File: src/rtl/light_conflict_monitor.sv
// Passive safety monitor for the intersection light outputs: checks legal pairs, phase order
// and dwell limits, and latches the first fault with a code while driving a flash output.
module light_conflict_monitor #(
  parameter int unsigned MIN_GREEN = 3,
  parameter int unsigned MIN_YEL   = 2,
  parameter int unsigned MAX_DWELL = 40
) (
  input  logic       clk_out,
  input  logic       reset,
  input  logic [1:0] main_light_i,
  input  logic [1:0] side_light_i,
  input  logic       walk_light_i,
  input  logic       clear_fault_i,
  output logic       fault_o,
  output logic [2:0] fault_code_o,
  output logic       flash_o,
  output logic [7:0] dwell_cnt_o,
  output logic [7:0] cycle_count_o
);

  typedef logic [3:0] pair_t;

  localparam logic [1:0] L_OFF = 2'd0;
  localparam logic [1:0] L_GRN = 2'd1;
  localparam logic [1:0] L_YEL = 2'd2;
  localparam logic [1:0] L_RED = 2'd3;

  localparam pair_t P_OFF = {L_OFF, L_OFF};
  localparam pair_t P_GR  = {L_GRN, L_RED};
  localparam pair_t P_YR  = {L_YEL, L_RED};
  localparam pair_t P_RG  = {L_RED, L_GRN};
  localparam pair_t P_RY  = {L_RED, L_YEL};
  localparam pair_t P_RR  = {L_RED, L_RED};

  localparam logic [2:0] C_NONE     = 3'd0;
  localparam logic [2:0] C_CONFLICT = 3'd1;
  localparam logic [2:0] C_WALK     = 3'd2;
  localparam logic [2:0] C_ORDER    = 3'd3;
  localparam logic [2:0] C_SHORT_Y  = 3'd4;
  localparam logic [2:0] C_SHORT_G  = 3'd5;
  localparam logic [2:0] C_STUCK    = 3'd6;

  localparam logic [7:0] MIN_GREEN_C = 8'(MIN_GREEN);
  localparam logic [7:0] MIN_YEL_C   = 8'(MIN_YEL);
  localparam logic [7:0] MAX_DWELL_C = 8'(MAX_DWELL);
  localparam logic [7:0] DWELL_SAT   = 8'd255;

  // A pair the controller may legitimately drive once it is running.
  function automatic logic is_run_pair(input pair_t p);
    logic ok;
    case (p)
      P_GR, P_YR, P_RG, P_RY, P_RR: ok = 1'b1;
      default:                      ok = 1'b0;
    endcase
    return ok;
  endfunction

  // Legal phase advance between two different running pairs.
  function automatic logic is_legal_step(input pair_t from_p, input pair_t to_p);
    logic ok;
    case (from_p)
      P_GR:    ok = (to_p == P_YR);
      P_YR:    ok = (to_p == P_RG) || (to_p == P_RR);
      P_RR:    ok = (to_p == P_RG);
      P_RG:    ok = (to_p == P_RY);
      P_RY:    ok = (to_p == P_GR);
      default: ok = 1'b0;
    endcase
    return ok;
  endfunction

  pair_t      prev_q, prev_d;
  logic [7:0] dwell_q, dwell_d;
  logic       startup_q, startup_d;
  logic       fault_q, fault_d;
  logic [2:0] code_q, code_d;
  logic       flash_q, flash_d;
  logic [7:0] cycle_q, cycle_d;

  pair_t      cur_s;
  pair_t      eff_prev_s;
  logic       rearm_s;
  logic       eff_startup_s;
  logic       changed_s;
  logic       pair_ok_s;
  logic       step_ok_s;
  logic       exit_yel_s;
  logic       exit_grn_s;
  logic       stuck_s;
  logic [2:0] viol_code_s;
  logic       viol_s;

  // A clear on a faulted tick re-arms: this tick is judged as if just out of reset.
  always_comb begin
    cur_s         = {main_light_i, side_light_i};
    rearm_s       = fault_q & clear_fault_i;
    eff_prev_s    = rearm_s ? P_OFF : prev_q;
    eff_startup_s = rearm_s | startup_q;
    changed_s     = (cur_s != eff_prev_s);

    if (changed_s) begin
      dwell_d = 8'd1;
    end else if (dwell_q == DWELL_SAT) begin
      dwell_d = dwell_q;
    end else begin
      dwell_d = dwell_q + 8'd1;
    end

    pair_ok_s  = is_run_pair(cur_s) | (eff_startup_s & (cur_s == P_OFF));
    step_ok_s  = ~changed_s | (eff_startup_s & (eff_prev_s == P_OFF))
               | is_legal_step(eff_prev_s, cur_s);
    exit_yel_s = changed_s & ((eff_prev_s == P_YR) | (eff_prev_s == P_RY))
               & (dwell_q < MIN_YEL_C);
    exit_grn_s = changed_s & ((eff_prev_s == P_GR) | (eff_prev_s == P_RG))
               & (dwell_q < MIN_GREEN_C);
    stuck_s    = ~changed_s & (cur_s != P_OFF) & (dwell_d >= MAX_DWELL_C);
  end

  // Lowest-numbered violation wins when several fire together.
  always_comb begin
    if (!pair_ok_s) begin
      viol_code_s = C_CONFLICT;
    end else if (walk_light_i && (cur_s != P_RR)) begin
      viol_code_s = C_WALK;
    end else if (!step_ok_s) begin
      viol_code_s = C_ORDER;
    end else if (exit_yel_s) begin
      viol_code_s = C_SHORT_Y;
    end else if (exit_grn_s) begin
      viol_code_s = C_SHORT_G;
    end else if (stuck_s) begin
      viol_code_s = C_STUCK;
    end else begin
      viol_code_s = C_NONE;
    end
    viol_s = (viol_code_s != C_NONE);
  end

  // Fault latch, flasher, cycle counter and tracking state next values.
  always_comb begin
    prev_d    = cur_s;
    startup_d = eff_startup_s & ~is_run_pair(cur_s);

    if (fault_q && !clear_fault_i) begin
      fault_d = 1'b1;
      code_d  = code_q;
      flash_d = ~flash_q;
    end else if (viol_s) begin
      fault_d = 1'b1;
      code_d  = viol_code_s;
      flash_d = 1'b1;
    end else begin
      fault_d = 1'b0;
      code_d  = C_NONE;
      flash_d = 1'b0;
    end

    if (!fault_q && !viol_s && (eff_prev_s == P_RY) && (cur_s == P_GR)) begin
      cycle_d = cycle_q + 8'd1;
    end else begin
      cycle_d = cycle_q;
    end
  end

  // State registers; synchronous reset overrides every other input.
  always_ff @(posedge clk_out) begin
    if (reset) begin
      prev_q    <= P_OFF;
      dwell_q   <= 8'd0;
      startup_q <= 1'b1;
      fault_q   <= 1'b0;
      code_q    <= C_NONE;
      flash_q   <= 1'b0;
      cycle_q   <= 8'd0;
    end else begin
      prev_q    <= prev_d;
      dwell_q   <= dwell_d;
      startup_q <= startup_d;
      fault_q   <= fault_d;
      code_q    <= code_d;
      flash_q   <= flash_d;
      cycle_q   <= cycle_d;
    end
  end

  assign fault_o       = fault_q;
  assign fault_code_o  = code_q;
  assign flash_o       = flash_q;
  assign dwell_cnt_o   = dwell_q;
  assign cycle_count_o = cycle_q;

endmodule

File: config.mk
export PLATFORM = asap7
export DESIGN_NAME = light_conflict_monitor
export DESIGN_NICKNAME = d
export VERILOG_FILES = /design/src/rtl/light_conflict_monitor.sv
export SDC_FILE = /design/constraint.sdc
export NUM_CORES = 1
export LEC_CHECK = 0
export BUFFER_PORTS_ARGS = -buffer_cell BUFx2_ASAP7_75t_R
export CORE_MARGIN = 1
export CORE_UTILIZATION = 52
export CORNER = WC
export DETAILED_ROUTE_END_ITERATION = 8
export PLACE_DENSITY = 0.75
export SLEW_MARGIN = 20
export SYNTH_ARGS = -nofsm -noshare
export SYNTH_HDL_FRONTEND = slang
export SYNTH_SLANG_ARGS = --single-unit
File: constraint.sdc
# times in ps, capacitances in fF
create_clock -name clk_out -period 470 [get_ports clk_out]
set_input_delay 47 -clock clk_out [delete_from_list [all_inputs] [get_ports clk_out]]
set_output_delay 47 -clock clk_out [all_outputs]
set_load 1 [all_outputs]
==> impl_summary.log, run 1 <==
[metrics] status: complete, but fails checks
[metrics] failing checks: negative setup slack
[metrics] power per cell area: 3190 mW/mm2
[metrics] clock insertion delay at the later pin of the skew report: 76 ps
[metrics] initial DRC count: 30
[metrics] global-route wire length before repair: 802 um
[metrics] final setup violation count: 13
[metrics] unrepaired setup endpoints after global routing: true
[metrics] io pins: 29
[metrics] final setup TNS: -247 ps
[metrics] half-perimeter wire length after detailed placement: 357 um
[metrics] final core occ: 66.7%
[metrics] height of the die: 8.87 um
[metrics] Clock Tree Root: BUFx2_ASAP7_75t_R
[metrics] final standard cell count with taps included and fillers excluded: 320
[metrics] Storage cell area: 7.58 um2
[metrics] Max Clk Rate: 2.02 GHz
[metrics] total clock sinks: 26
[metrics] terminating pin of the worst hold path: prev_q[2]
[metrics] detailed-route DRC error count: 0
[metrics] weighted congestion reported at the end of routability-driven placement: 0.579
[metrics] worst reg2reg path depth: 8
[metrics] placeable core region: 45.9 um2
[metrics] effective utilization at floorplan: 53.4%
[metrics] via count: 2,063
[metrics] Vias per Instance: 6.45
[metrics] Largest delay share family, worst path: compound AO/OA/AOI/OAI gates
[metrics] startpoint of the lowest-slack register-to-register path: prev_q[0]
[metrics] type of the most critical hold path: in2reg
[metrics] Critical Setup Path Class: reg2reg
[metrics] count of TritonRoute iterations in the first routing pass: 2
[metrics] count of buffer and inverter cells on the critical path: 1
[metrics] most frequent standard cell in the layout excluding fill and tap cells: BUFx2_ASAP7_75t_R
[metrics] setup slack, reg-to-reg: -24 ps
[metrics] Net Count, Synth: 210
[metrics] largest net degree at the start of global routing: 18
[metrics] quantity of I/O buffers inserted on ports: 28
[metrics] number of flip-flops and latches in the synthesized netlist: 26
[metrics] wire length per cell after detailed routing: 1.48 um
[metrics] via count of the first global-routing pass: 1,925
[metrics] CTS tree: done
[metrics] number of buffers inserted by hold repair at cts: 0
[metrics] clock input transition at the sequential cells of the worst setup and hold paths: 67 ps
[metrics] Post-DRT Antenna Nets: 0
[metrics] FP Rows: 25
[metrics] kind of end point of the critical path: register
[metrics] placed cell count: 306
[metrics] number of H-tree levels: 1
[metrics] slowest cell on the critical path: DFFHQNx1_ASAP7_75t_R
[metrics] maximum VDD drop: 1.18 mV
[metrics] FILL cells: 277
[metrics] ordered cell list for the critical path: INVx2 > OA211x2 > OA211x2 > OA22x2 > OR3x1 > AND4x2 > XNOR2x2 > AND2x2
[metrics] min Tclk post-route: 494 ps
[metrics] share of synthesized area occupied by flip-flops and latches: 30.9%
[metrics] leakage power of the design: 408 nW
[metrics] combined area of all synthesized cells: 24.5 um2
[metrics] die area: 78.6 um2
[metrics] multi-input combinational cell area: 14.2 um2
[metrics] worst stage delay on the critical path: 112 ps
[metrics] clock tree skew after final layout: 9.15 ps
[metrics] synth unique cells: 34
[metrics] headroom to the max-slew limit: 41.3%
[metrics] final wirelength: 475 um
[metrics] residual overflow from global routing: 0
[metrics] max-slew violations: 0
[metrics] reg-to-reg critical path endpoint: cycle_count_o[0]
[metrics] Tcrit/Tclk final: 105%
[metrics] Least-Margin Pin Slew: 188 ps
[metrics] Final Worst Setup Slack: -24.0 ps
[metrics] final-stage net count: 279
[metrics] count of inserted antenna diode cells: 0
[metrics] most used cells in the layout excluding fill and tap cells: BUFx2_ASAP7_75t_R (66), INVx1_ASAP7_75t_R (31), DFFHQNx1_ASAP7_75t_R (26), AND4x1_ASAP7_75t_R (15), AND2x2_ASAP7_75t_R (13)
[metrics] cell area after layout: 30.6 um2
[metrics] post-synthesis cell count: 202
[metrics] CP max FO: 7
[metrics] average cell area after synthesis: 0.121 um2
[metrics] Ys Warns: 1
[metrics] Worst Setup Start Kind: register
[metrics] clock tree buffer depth: 2
[metrics] cell mode on critical path: OA211x2_ASAP7_75t_R
[metrics] Cells on Worst Hold Path: 2
[metrics] post-synthesis to final-layout area growth: 25.0%
[metrics] beginning of the worst hold path: main_light_i[0]
[metrics] arrival time worst endpoint: 551 ps
[metrics] Horiz. Die Dim: 8.87 um
[metrics] Worst Path Required: 527 ps
[metrics] share of cells above drive strength 1: 50.0%
[metrics] area of placed instances: 29.4 um2
[metrics] number of violations of the max-capacitance limit: 0
[metrics] final count of hold timing violations: 0
[metrics] number of clock buffers inserted by TritonCTS: 3
[metrics] total routing usage reported by global routing: 7.85%
## per-stage QoR
stage          power (W)  setup WS, ps  hold slack [ps]
2_1_floorplan  0.0000711         -59.5             58.0
3_3_place_gp   0.0000764         -30.7             95.0
3_5_place_dp   0.0000764         -34.3             96.1
4_1_cts        0.0000980         -17.8             6.10
5_1_grt         0.000101         -34.2             3.87
6_report       0.0000979         -24.0             6.24
## cells in the mapped netlist, drive strengths merged
library cell	instances	area (um2)
INV	36	1.71
DFFHQN	26	7.58
AND4	16	1.65
AND2	14	1.22
AND3	10	0.875
NAND2	10	0.875
OA21	10	1.02
BUF	9	1.22
OA211	9	1.05
NOR2	8	0.700
OR2	8	0.700
AO21	7	0.612
OR3	7	0.612
AOI211	6	1.05
AOI21	5	0.583
XNOR2	4	0.642
AND5	3	0.350
XOR2	3	0.481
OA22	2	0.292
OAI21	2	0.233
AO221	1	0.146
AO32	1	0.117
MAJ	1	0.131
NAND3	1	0.292
OAI22	1	0.146
OR4	1	0.102
OR5	1	0.117
## worst max-delay path by stage
stage          startpoint          endpoint  slack (ps)  depth (start not counted)
6_report        prev_q[0]  cycle_count_o[0]         -24                          8
3_3_place_gp      fault_o  cycle_count_o[5]         -31                          8
2_1_floorplan   prev_q[0]  cycle_count_o[2]         -60                         10
3_5_place_dp    prev_q[0]  cycle_count_o[5]         -34                          8
5_1_grt         prev_q[0]  cycle_count_o[0]         -34                          8
4_1_cts           fault_o  cycle_count_o[0]         -18                          8
## metal layers
metal	global-route usage, %	wire length, um
M2	16.4	171
M3	16.8	235
M4	2.27	52
M5	2.33	16
M6	0	0
M7	0	0
## power by group
group / total [W] / internal [W] / switching [W] / leakage (nW)
Sequential: 0.0000539 / 0.0000526 / 0.00000131 / 69.9
Clock: 0.0000216 / 0.00000598 / 0.0000156 / 3.89
Combinational: 0.0000224 / 0.0000119 / 0.0000101 / 334
## registers in the layout, indices dropped and copies added (netlist names)
register,count
cycle_count_o,8
dwell_cnt_o,8
prev_q,4
fault_code_o,3
fault_o,1
flash_o,1
startup_q,1
## area by class of cell
class                      instances  share of cell area, %
clock buffer                       3                  0.714
clock inverter                     1                  0.238
inverter                          36                   5.57
multi-input combinational        132                   46.2
sequential                        26                   24.7
tap                               50                   4.76
timing repair buffer              72                   17.7
## kinds of logic after synthesis
| group | count (synthesis) | share of synthesized area (%) |
|---|---|---|
| AND/OR/NAND/NOR | 79 | 30.6 |
| buffers and inverters | 45 | 12.0 |
| AO/OA/AOI/OAI | 44 | 21.4 |
| flip-flops | 26 | 30.9 |
| XOR/XNOR | 7 | 4.58 |
| adder cells (fa/ha/maj) | 1 | 0.535 |
## repair_timing
action | CTS | global route
gates resized for setup | 7 | 1
setup buffers | 9 | 0
gates cloned | 1 | 0
pin swaps | 9 | 11
setup endpoints to repair | 13 | 15
Note: power is estimated with default switching activity, not from simulation.
==> inputs of run 2 (changes only) <==
--- a/config.mk
+++ b/config.mk
@@ -11,6 +11,7 @@
 export CORNER = WC
 export DETAILED_ROUTE_END_ITERATION = 8
 export PLACE_DENSITY = 0.75
+export REMOVE_ABC_BUFFERS = 1
 export SLEW_MARGIN = 20
 export SYNTH_ARGS = -nofsm -noshare
 export SYNTH_HDL_FRONTEND = slang
==> impl_summary.log, run 2 (synthesized netlist as in run 1, its figures left out) <==
[metrics] Worst Path Required: 524 ps
[metrics] status: complete, but fails checks
[metrics] global-route wire length before repair: 757 um
[metrics] Cells on Worst Hold Path: 2
[metrics] most frequent standard cell in the layout excluding fill and tap cells: BUFx2_ASAP7_75t_R
[metrics] effective utilization at floorplan: 53.4%
[metrics] Vias per Instance: 6.29
[metrics] largest net degree at the start of global routing: 18
[metrics] Least-Margin Pin Slew: 179 ps
[metrics] total routing usage reported by global routing: 7.32%
[metrics] placeable core region: 45.9 um2
[metrics] area of placed instances: 29.6 um2
[metrics] clock tree skew after final layout: 6.60 ps
[metrics] final wirelength: 455 um
[metrics] ordered cell list for the critical path: INVx3 > AND2x4 > AO221x1 > OA22x2 > OR3x1 > AND4x2 > XNOR2x2 > AND2x2
[metrics] count of TritonRoute iterations in the first routing pass: 3
[metrics] total clock sinks: 26
[metrics] worst reg2reg path depth: 8
[metrics] Clock Tree Root: BUFx2_ASAP7_75t_R
[metrics] clock input transition at the sequential cells of the worst setup and hold paths: 63 ps
[metrics] setup slack, reg-to-reg: -25 ps
[metrics] number of violations of the max-capacitance limit: 0
[metrics] final setup violation count: 13
[metrics] Max Clk Rate: 2.02 GHz
[metrics] kind of end point of the critical path: register
[metrics] slowest cell on the critical path: DFFHQNx1_ASAP7_75t_R
[metrics] Post-DRT Antenna Nets: 0
[metrics] FP Rows: 25
[metrics] FILL cells: 272
[metrics] count of inserted antenna diode cells: 0
[metrics] failing checks: negative setup slack
[metrics] arrival time worst endpoint: 549 ps
[metrics] beginning of the worst hold path: main_light_i[1]
[metrics] clock insertion delay at the later pin of the skew report: 73 ps
[metrics] number of clock buffers inserted by TritonCTS: 3
[metrics] detailed-route DRC error count: 0
[metrics] CTS tree: done
[metrics] worst stage delay on the critical path: 129 ps
[metrics] initial DRC count: 32
[metrics] wire length per cell after detailed routing: 1.43 um
[metrics] Final Worst Setup Slack: -25.0 ps
[metrics] number of H-tree levels: 1
[metrics] unrepaired setup endpoints after global routing: true
[metrics] type of the most critical hold path: in2reg
[metrics] maximum VDD drop: 0.900 mV
[metrics] height of the die: 8.87 um
[metrics] most used cells in the layout excluding fill and tap cells: BUFx2_ASAP7_75t_R (66), INVx1_ASAP7_75t_R (31), DFFHQNx1_ASAP7_75t_R (26), AND4x1_ASAP7_75t_R (15), AND2x2_ASAP7_75t_R (13)
[metrics] share of cells above drive strength 1: 49.6%
[metrics] startpoint of the lowest-slack register-to-register path: fault_o
[metrics] number of buffers inserted by hold repair at cts: 0
[metrics] max-slew violations: 0
[metrics] leakage power of the design: 405 nW
[metrics] die area: 78.6 um2
[metrics] quantity of I/O buffers inserted on ports: 28
[metrics] placed cell count: 308
[metrics] final-stage net count: 278
[metrics] Tcrit/Tclk final: 105%
[metrics] worst setup slack before clock tree synthesis: -46.0 ps
[metrics] Horiz. Die Dim: 8.87 um
[metrics] io pins: 29
[metrics] min Tclk post-route: 495 ps
[metrics] weighted congestion reported at the end of routability-driven placement: 0.527
[metrics] via count of the first global-routing pass: 1,836
[metrics] headroom to the max-slew limit: 44.0%
[metrics] Worst Setup Start Kind: register
[metrics] post-synthesis to final-layout area growth: 24.2%
[metrics] final count of hold timing violations: 0
[metrics] cell area after layout: 30.4 um2
[metrics] start point of the critical path: fault_o
[metrics] Critical Setup Path Class: reg2reg
[metrics] CP max FO: 7
[metrics] final standard cell count with taps included and fillers excluded: 318
[metrics] half-perimeter wire length after detailed placement: 357 um
[metrics] power per cell area: 3120 mW/mm2
[metrics] residual overflow from global routing: 0
[metrics] clock tree buffer depth: 2
[metrics] via count: 1,999
-- run 2: cell type report --
cell class                      count  area [um2]  area share (%)
Multi-Input combinational cell    132        14.2            46.6
Timing Repair Buffer               71        5.29            17.4
Tap cell                           50        1.46            4.79
Clock buffer                        3       0.219           0.719
Inverter                           36        1.71            5.61
Sequential cell                    26        7.58            24.9
-- run 2: layer usage --
layer	routed length [um]	share of wire, %	track usage [%]	up-vias
M1	-	-	-	826
M2	187	41	16.7	1046
M3	218	48	14.8	109
M4	34	7.5	1.74	18
M5	14	3.1	2.16	0
M6	0	0	0	0
M7	0	0	0	-
-- run 2: path summary, 6_finish.rpt --
kind | end
hold / removal | prev_q[3]
hold reg to reg | dwell_cnt_o[7]
setup reg to reg | cycle_count_o[0]
setup / recovery | cycle_count_o[0]
-- run 2: worst max-delay path: cells and delay by family (launching register included) --
family          cells  cell delay [ps]
compound gates      2              101
buf+inv             1               29
xor+xnor            1               47
flops               1              129
simple gates        4              168
-- run 2: metrics by stage --
stage,setup TNS (ps),utilization (%),power (W),hold slack (ps)
global route,-429,66.3,0.0000976,1.54
global placement,-372,64.3,0.0000766,95.4
finish,-254,66.3,0.0000950,5.07
floorplan,-373,-,0.0000682,40.5
CTS,-217,65.9,0.0000949,3.40
detailed placement,-402,64.3,0.0000767,94.8
-- run 2: power breakdown --
group	total (W)	switching, W	internal [W]
clock network	0.0000195	0.0000143	0.00000520
registers	0.0000540	0.00000139	0.0000525
logic	0.0000215	0.00000978	0.0000114
total	0.0000950	0.0000254	0.0000692
-- run 2: what timing repair did --
item	in CTS	in global routing
endpoints found under the setup margin	13	19
pin swaps	7	4
setup buffers	4	2
gates resized for setup	3	1
cloned	1	0
endpoints found under the hold margin	0	0
